### src/rtl/regfile_wb_arbiter.sv
// regfile_wb_arbiter: shares the register-file write port between A (ALU/load) and B (mult/div) with a starvation guard for B
module regfile_wb_arbiter #(
   parameter int DATA_W       = 32,
   parameter int ADDR_W       = 5,
   parameter int STARVE_LIMIT = 4
) (
   input  logic              CLK,
   input  logic              reset,
   input  logic              a_req,
   input  logic [ADDR_W-1:0] a_addr,
   input  logic [DATA_W-1:0] a_data,
   output logic              a_gnt,
   input  logic              b_req,
   input  logic [ADDR_W-1:0] b_addr,
   input  logic [DATA_W-1:0] b_data,
   output logic              b_gnt,
   output logic              wr_en,
   output logic [ADDR_W-1:0] wr_addr,
   output logic [DATA_W-1:0] wr_data,
   output logic              b_forced
);
   localparam int CW = $clog2(STARVE_LIMIT + 1);
   localparam logic [CW-1:0] LIMIT = CW'(STARVE_LIMIT);
   typedef enum logic {A_PRIO, FORCE_B} state_t;
   state_t            state, state_nxt;
   logic [CW-1:0]     starve_cnt, cnt_nxt;
   logic              b_lose, xfer;
   logic [ADDR_W-1:0] sel_addr;
   logic [DATA_W-1:0] sel_data;
   // Grants depend only on requests and FSM state; B counts a loss only while A holds priority
   always_comb begin
      a_gnt     = ~reset & a_req & (state == A_PRIO | ~b_req);
      b_gnt     = ~reset & b_req & (state == FORCE_B | ~a_req);
      b_lose    = state == A_PRIO & a_req & b_req;
      cnt_nxt   = b_lose ? (starve_cnt == LIMIT ? LIMIT : starve_cnt + 1'b1) : '0;
      state_nxt = state == A_PRIO && cnt_nxt == LIMIT ? FORCE_B : A_PRIO;
      xfer      = a_gnt | b_gnt;
      sel_addr  = b_gnt ? b_addr : a_addr;
      sel_data  = b_gnt ? b_data : a_data;
   end
   // FSM, starvation counter and registered write port; index 0 is consumed without a write
   always_ff @(posedge CLK) begin
      if (reset) begin
         state      <= A_PRIO;
         starve_cnt <= '0;
         b_forced   <= 1'b0;
         wr_en      <= 1'b0;
         wr_addr    <= '0;
         wr_data    <= '0;
      end else begin
         state      <= state_nxt;
         starve_cnt <= cnt_nxt;
         b_forced   <= state_nxt == FORCE_B;
         wr_en      <= xfer & |sel_addr;
         if (xfer) begin
            wr_addr <= sel_addr;
            wr_data <= sel_data;
         end
      end
   end
endmodule

### config.mk
export PLATFORM = asap7
export DESIGN_NAME = regfile_wb_arbiter
export DESIGN_NICKNAME = d
export VERILOG_FILES = /design/src/rtl/regfile_wb_arbiter.sv
export SDC_FILE = /design/constraint.sdc
export NUM_CORES = 1
export LEC_CHECK = 0
export ABC_AREA = 0
export BUFFER_PORTS_ARGS = -buffer_cell BUFx4_ASAP7_75t_R
export CAP_MARGIN = 20
export CORE_ASPECT_RATIO = 1.1
export CORE_UTILIZATION = 25
export CORNER = WC
export DETAILED_ROUTE_END_ITERATION = 6
export PLACE_DENSITY = 0.55
export SYNTH_ARGS = -nofsm -noshare
export SYNTH_HDL_FRONTEND = slang
export SYNTH_SLANG_ARGS = --single-unit
### constraint.sdc
# times in ps, capacitances in fF
create_clock -name CLK -period 359 [get_ports CLK]
set_input_delay 17.95 -clock CLK [delete_from_list [all_inputs] [get_ports CLK]]
set_output_delay 17.95 -clock CLK [all_outputs]
set_load 2 [all_outputs]
==> results.yml, run 1 <==
global_route:
  grt_max_degree: 48
  grt_pass1_vias: 2904
  grt_usage_pct: 5.28
  grt_pass1_wl_mm: 1.33
  overflow: 0
worst_setup_path:
  critPathMaxStageDelay_ps: 84
  cp_num_buf_inv: 3
  start_kind: "register"
  end_kind: "output port"
  critPathArrivalTime_ps: 340
  cp_slowest_cell: "DFFHQNx1"
  crit_type: "reg -> out"
  cp_max_fo: 3
  crit_path_frequent_cell: "BUFx6f"
  critPathTopFamily: "simple AND/OR/NAND/NOR gates"
  path_cells: "AND2x2, OR3x1, INVx2, BUFx6f, BUFx6f"
  critPathRequiredTime_ps: 341
die:
  core_area_um2: 147
  die_area_um2: 201
  die_w_um: 13.6
  num_rows: 47
  die_h_um: 14.8
  initial_utilization_pct: 25.3
  io_pins: 119
route:
  remaining_drc_errors: 0
  dr.pass1.iters: 2
  drtIter0Drc: 30
  vias: 2763
  wl_per_cell_um: 1.80
  vias_per_cell: 5.64
  drtAntennaViolNets: 0
  drt-total-wl_um: 880
logic_synthesis:
  syn_nets: 361
  post_synth.cell_area_avg_um2: 0.131
  yosysTopAreaCellShare_pct: 33.0
  postSynthCellCount: 283
  synth-seq-cells: 42
  synth_cell_type_count: 22
  synth_area_leaders: "DFFHQNx1 (33%), OA31x2 (19%), AND2x2 (16%), AOI21x1 (10%), INVx1 (5.2%)"
  synthArstFlopShare_pct: 0
  synth_top_cell_by_area: "DFFHQNx1"
  seq_area_frac_synth_pct: 33.0
  yosys_warnings: 1
  synth_area_um2: 37.1
  synth-main-ff-cell: "DFFHQNx1"
clock_tree:
  cts_made_buffers: 5
  cts_tree: "built"
  h-tree-depth: 2
  clock-sinks: 42
  cts-root-buf: "BUFx4"
  path_clk_slew_ps: 38
  clk_latency_ps: 82
  clock_path_buffers: 2
pwr:
  ir_drop_mv: 1.49
  leakagePower_nw: 712
  power_mw: 0.273
  p_sw_share_pct: 26.5
  p_per_area_mw_per_mm2: 5220
  combPwrFrac_pct: 30.2
  p_int_mw: 0.200
  pwr-share-seq_pct: 45.2
  clockPowerShare_pct: 24.6
  switching_power_mw: 0.0725
placement:
  dpl-instance-area_um2: 50.2
  place.gp.congestion: 0.549
  hpwl_um: 666
  numPortBuffers: 118
  dp_cells: 476
sta:
  fin_crit_ps: 358
  drv_slew: 0
  rsz0062_at_grt: "yes"
  finalSetupTns_ps: 0
  worst_pin_slew_ps: 213
  hold_ws_ps: 6.72
  skew_ps: 4.78
  slew_headroom_pct: 33.3
  finalCritPeriodShare_pct: 99.7
  setup_viol: 0
  max_freq_mhz: 2800
  finalHoldViolations: 0
min_path:
  hp-class: "in -> reg"
final_layout:
  syn_to_final_growth_pct: 41.2
  diodes: 0
  num-nets-final: 473
  layout.cells.non_filler: 490
  fin_area_um2: 52.3
  final_layout_size_suffix_gt1_share_pct: 63.9
run:
  cap_violations: 0
status:
  status: "finished, final reports clean"
stage by stage:
step / util [%] / setup WS (ps)
3_5_place_dp: 34.2 / 7.06
4_1_cts: 35.1 / 2.55
3_3_place_gp: 34.2 / 15.2
6_report: 35.7 / 1.23
5_1_grt: 35.7 / -11.0
2_1_floorplan: - / 4.86
cells in the final DEF (no fill, tap or decap), drive strengths merged:
cell and count:
XNOR2 1, AO21 6, OA211 7, INV 45, OR3 1, NOR2 1, NAND2 6, BUF 141
XOR2 1, DFFHQN 42, AOI21 32, AND3 2, AND2 68, OA31 32, OAI21 1, OR4 3
OA21 2, AND4 5
final cells by class:
cell class | instances | area, um^2
fillers | 723 | 94.3
flip-flops and latches | 42 | 12.2
well taps | 94 | 2.74
repair buffers | 133 | 13.9
inverters | 45 | 1.98
multi-input cells | 168 | 20.6
clock buffers | 8 | 0.860
per-layer routing:
layer / vias up / global-route usage (%) / wire length, um
M1: 1137 / - / -
M2: 1404 / 10.9 / 329
M3: 162 / 9.89 / 388
M4: 60 / 2.99 / 104
M5: 0 / 2.20 / 57
M6: 0 / 0 / 0
M7: - / 0 / 0
logic make-up after synthesis:
logic type      synth area share [%]
simple gates                    20.6
xor+xnor                       0.865
compound gates                  33.4
buf+inv                         12.1
flops                           33.0
power by group through the flow:
stage	clock [mW]	combinational [mW]	sequential, mW
2_1_floorplan	0	0.0481	0.127
3_3_place_gp	0	0.0807	0.128
3_5_place_dp	0	0.0810	0.128
4_1_cts	0.0698	0.0820	0.124
5_1_grt	0.0730	0.0868	0.124
6_report	0.0673	0.0825	0.124
sequential cells by signal, indices dropped and copies added (netlist names):
signal	flops
wr_data	32
wr_addr	5
starve_cnt	3
state	1
wr_en	1
synth_stat cells, drive strengths merged (2+ instances only):
cell type	number
DFFHQN	42
BUF	28
OR4	3
OA21	2
AO21	6
OA211	7
AND3	2
INV	45
AND2	68
AND4	5
NAND2	6
AOI21	32
OA31	32
worst min-delay path, delay by kind of cell:
family	cells	cell delay [ps]
AO/OA/AOI/OAI	1	34
AND/OR/NAND/NOR	1	27
buffers and inverters	1	34
what timing repair did:
action / 4_1_cts / 5_1_grt
pin swaps: 2 / 3
setup endpoints to repair: 1 / 34
setup buffers: 3 / 1
cloned: 0 / 2
hold buffers: 0 / 0
resized for setup: 4 / 14
path summary, 6_finish.rpt:
path	startpoint	endpoint	slack, ps	cells past startpoint
worst min register to register	wr_data[26]	wr_data[26]	114	2
worst max-delay path	state	b_gnt	1	5
worst max register to register	state	wr_data[13]	2	7
worst min-delay path	b_data[29]	wr_data[29]	7	3
No activity file was read; power rests on OpenSTA's default activity.
==> run 2: changes to the inputs <==
ABC_AREA = 1   (was 0)
clock period = 320 ps   (was 359 ps; I/O delays follow)
==> results.yml, run 2 <==
min_path:
  hp-class: "in -> reg"
sta:
  fin_crit_ps: 317
  slew_headroom_pct: 57.3
  skew_ps: 2.98
  finalHoldViolations: 0
  finalSetupTns_ps: 0
  worst_pin_slew_ps: 137
  setup_viol: 0
  finalCritPeriodShare_pct: 98.9
  drv_slew: 0
  max_freq_mhz: 3160
  rsz0062_at_grt: "yes"
logic_synthesis:
  synth_area_leaders: "DFFHQNx1 (36%), OA21x2 (32%), AO21x1 (8.3%), INVx1 (5.8%), BUFx2 (3.2%)"
  post_synth.cell_area_avg_um2: 0.120
  synth-seq-cells: 42
  synth_xor_area_share_pct: 0.475
  synthAdderAreaFrac_pct: 0
  yosysTopAreaCellShare_pct: 36.3
  synthArstFlopShare_pct: 0
  synth_top_cell_by_area: "DFFHQNx1"
  postSynthCellCount: 282
  seq_area_frac_synth_pct: 36.3
  yosysMostFrequentCell: "OA21x2"
  synth_comb_area_leader: "compound AO/OA/AOI/OAI gates"
  synth-compound-area-share_pct: 43.5
  yosys-top-cells-count: "OA21x2 (106), INVx1 (45), DFFHQNx1 (42), AO21x1 (32), BUFx2 (15)"
  syn_nets: 360
  synth_cell_type_count: 22
  synth_area_um2: 33.8
  synth-simple-area-share_pct: 7.17
  yosys_warnings: 1
  synth-main-ff-cell: "DFFHQNx1"
final_layout:
  fillerInstances: 679
  largest_reg_flops: 32
  top_register: "wr_data"
  diodes: 0
  layout_common_cells: "BUFx4 (120), OA21x2 (106), INVx1 (44), DFFHQNx1 (42), AO21x1 (32)"
  final_common_cell: "BUFx4"
  num-nets-final: 479
  fin_area_um2: 49.2
  fin_util_pct: 37.6
  syn_to_final_growth_pct: 45.8
  final_layout_size_suffix_gt1_share_pct: 64.8
  largest_registers: "wr_data x32, wr_addr x5, starve_cnt x3"
route:
  dr.pass1.iters: 2
  drt-total-wl_um: 904
  vias: 2819
  vias_per_cell: 5.76
  wl_per_cell_um: 1.85
  drtAntennaViolNets: 0
  drtIter0Drc: 9
  remaining_drc_errors: 0
die:
  die_w_um: 13.1
  core_area_um2: 131
  die_area_um2: 186
  io_pins: 119
  num_rows: 44
  initial_utilization_pct: 25.8
  die_h_um: 14.2
clock_tree:
  h-tree-depth: 2
  clock_path_buffers: 2
  cts_tree: "built"
  clk_latency_ps: 80
  clock-sinks: 42
  cts-root-buf: "BUFx4"
  path_clk_slew_ps: 38
  cts_made_buffers: 5
placement:
  place.gp.congestion: 0.512
  numPortBuffers: 118
  dpl-instance-area_um2: 47.5
  hpwl_um: 670
status:
  status: "finished, final reports clean"
worst_setup_path:
  critPathArrivalTime_ps: 301
  rr_startpoint: "state"
  start_kind: "register"
  end_kind: "output port"
  cp_max_fo: 2
  regToRegEndpoint: "wr_data[25]"
  crit_type: "reg -> out"
  rrSetupSlack_ps: 10
  endpoint: "a_gnt"
  critPathRequiredTime_ps: 304
  rr_worst_depth: 5
  setup.worst_path.start: "state"
global_route:
  overflow: 0
  grt_pass1_wl_mm: 1.40
  grt_max_degree: 39
  grt_usage_pct: 6.01
  grt_pass1_vias: 3023
pwr:
  leakagePower_nw: 667
  ir_drop_mv: 2.99
  p_per_area_mw_per_mm2: 6460
run:
  cap_violations: 0
run 2: power breakdown:
group          switching (mW)  internal [mW]
sequential            0.00237          0.132
combinational          0.0391         0.0621
clock                  0.0390         0.0426
total                  0.0805          0.237
run 2: cells by family after synthesis:
kind of cell / after synthesis
xor gates and xnor gates: 1
and+or+nand+nor: 22
DFF: 42
AOI/OAI and AO/OA: 147
buffers and inverters: 70
run 2: final cells by class:
cell class / count / area [um^2] / share of cell area, %
Multi-Input combinational cell: 170 / 17.4 / 35.4
Timing Repair Buffer: 134 / 13.9 / 28.3
Sequential cell: 42 / 12.2 / 24.9
Tap cell: 88 / 2.57 / 5.21
Inverter: 48 / 2.16 / 4.38
Clock buffer: 7 / 0.919 / 1.87
run 2: what timing repair did:
item / CTS / global route
endpoints found under the setup margin: 2 / 8
resized for setup: 6 / 4
pin swaps: 4 / 3
hold buffers: 3 / 2
endpoints found under the hold margin: 2 / 1
setup buffers: 1 / 0
run 2: stage by stage:
step	worst slack (ps)	instances	power [mW]	hold WS, ps
floorplan	2.61	282	0.200	11.3
global placement	15.2	476	0.241	55.4
detailed placement	11.8	476	0.241	55.1
CTS	-1.71	487	0.321	2.05
global route	-8.89	489	0.331	0.501
finish	3.43	489	0.318	4.72
run 2: how the worst min path moves through the flow:
stage / from / endpoint / slack [ps] / cells after the start
after CTS: b_addr[2] / wr_en / 2 / 5
after floorplan: reset / starve_cnt[2] / 11 / 1
final: a_addr[1] / wr_addr[1] / 5 / 4
after global placement: reset / starve_cnt[2] / 55 / 2
after detailed placement: reset / starve_cnt[2] / 55 / 2
after global routing: a_addr[2] / wr_en / 0.5 / 5
run 2: routing by layer:
layer  vias to the layer above  GRT usage (%)  wire length [um]
M3                         167           11.0               385
M6                           0              0                 0
M4                          73           2.80                92
M7                           -              0                 0
M1                        1169              -                 -
M2                        1410           12.5               347
M5                           0           3.21                78
run 2: critical path, cell delays in order (launching register included):
cell and delay [ps]:
DFFHQNx1 97, BUFx3 41, OA211x2 51, BUFx6f 30
==> run 3: changes to the inputs <==
CELL_PAD_IN_SITES_DETAIL_PLACEMENT = 0   (was not set)
CELL_PAD_IN_SITES_GLOBAL_PLACEMENT = 1   (was not set)
PLACE_DENSITY = 0.68   (was 0.55)
==> results.yml, run 3 (synthesis gave the netlist of run 2 again) <==
worst_setup_path:
  end_kind: "register"
  crit_type: "reg -> reg"
  rrSetupSlack_ps: 2
  critPathArrivalTime_ps: 382
  critPathRequiredTime_ps: 385
  start_kind: "register"
  cp_max_fo: 10
pwr:
  power_mw: 0.332
  p_per_area_mw_per_mm2: 6580
  leakagePower_nw: 688
  ir_drop_mv: 3.07
final_layout:
  largest_reg_flops: 32
  diodes: 0
  largest_registers: "wr_data x32, wr_addr x5, starve_cnt x3"
  top_register: "wr_data"
  fin_area_um2: 50.4
  final_common_cell: "BUFx4"
  final_layout_size_suffix_gt1_share_pct: 66.0
  layout_common_cells: "BUFx4 (120), OA21x2 (106), INVx1 (43), DFFHQNx1 (42), AO21x1 (32)"
  fillerInstances: 703
  syn_to_final_growth_pct: 49.4
  num-nets-final: 483
die:
  core_area_um2: 131
  die_area_um2: 186
  die_w_um: 13.1
  initial_utilization_pct: 25.8
  num_rows: 44
  die_h_um: 14.2
  io_pins: 119
sta:
  finalCritPeriodShare_pct: 99.3
  finalSetupTns_ps: 0
  worst_pin_slew_ps: 150
  rsz0062_at_grt: "yes"
  fin_ws_ps: 2.38
  finalHoldViolations: 0
  fin_crit_ps: 318
  hold_ws_ps: 3.40
  skew_ps: 4.21
  setup_viol: 0
  drv_slew: 0
  max_freq_mhz: 3150
  slew_headroom_pct: 53.1
route:
  remaining_drc_errors: 0
  drtAntennaViolNets: 0
  dr.pass1.iters: 2
  drtIter0Drc: 22
  wl_per_cell_um: 1.87
  vias: 2842
  drt-total-wl_um: 922
  vias_per_cell: 5.75
placement:
  numPortBuffers: 118
  place.gp.congestion: 0.541
  hpwl_um: 661
  dp_slack_ps: 19.0
  dpl-instance-area_um2: 47.4
global_route:
  grt_max_degree: 39
  grt_usage_pct: 6.08
  grt_pass1_vias: 2995
  grt_pass1_wl_mm: 1.41
  overflow: 0
clock_tree:
  clock-sinks: 42
  path_clk_slew_ps: 40
  clk_latency_ps: 82
  cts-root-buf: "BUFx4"
  h-tree-depth: 2
  cts_made_buffers: 5
  cts_tree: "built"
  clock_path_buffers: 2
min_path:
  hp-class: "in -> reg"
run:
  cap_violations: 0
status:
  status: "finished, final reports clean"
run 3: cell count changes in the layout (fill, tap and decap cells not counted), sizes merged:
cell  delta
INV      +1
BUF      +4
run 3: critical path, stage by stage, from the launching register on:
cell and delay, ps:
DFFHQNx1 98, NAND2x2 36, BUFx6f 39, BUFx6f 34
AO21x1 30, OA21x2 31, OA21x2 30
run 3: layer usage:
metal	track usage, %	vias to the layer above	wire, um
M7	0	-	0
M6	0	0	0
M5	3.28	0	86
M4	2.45	79	79
M3	11.8	159	412
M2	12.3	1428	343
M1	-	1176	-
run 3: repair_timing:
item / in CTS / in global routing
endpoints found under the hold margin: 3 / 1
setup buffers: 5 / 0
pin swaps: 2 / 8
gates resized for setup: 5 / 23
hold buffers: 3 / 1
endpoints found under the setup margin: 2 / 40
cloned: 0 / 2
run 3: path summary, 6_finish.rpt:
check / startpoint / end / cells after the start
worst max-delay path: state / wr_data[21] / 6
worst min-delay path: a_addr[4] / wr_addr[4] / 4
worst max register to register: state / wr_data[21] / 6
worst min register to register: starve_cnt[0] / starve_cnt[0] / 1
run 3: layout make-up:
type / instances / area, um^2 / share of cell area, %
Multi-Input combinational cell: 170 / 17.7 / 35.1
Timing Repair Buffer: 138 / 14.6 / 29.0
Sequential cell: 42 / 12.2 / 24.3
Tap cell: 88 / 2.57 / 5.09
Inverter: 48 / 2.19 / 4.34
Clock buffer: 7 / 1.02 / 2.02
Clock inverter: 1 / 0.0729 / 0.145
run 3: power breakdown:
group,leakage [nW],switching (mW),internal (mW)
sequential,118,0.00239,0.132
combinational,550,0.0402,0.0642
clock,20.2,0.0423,0.0500
run 3: metrics by stage:
stage | cells | utilization [%]
6_report | 494 | 38.5
5_1_grt | 494 | 38.5
4_1_cts | 492 | 37.6
3_5_place_dp | 476 | 36.2
3_3_place_gp | 476 | 36.2
2_1_floorplan | 282 | -
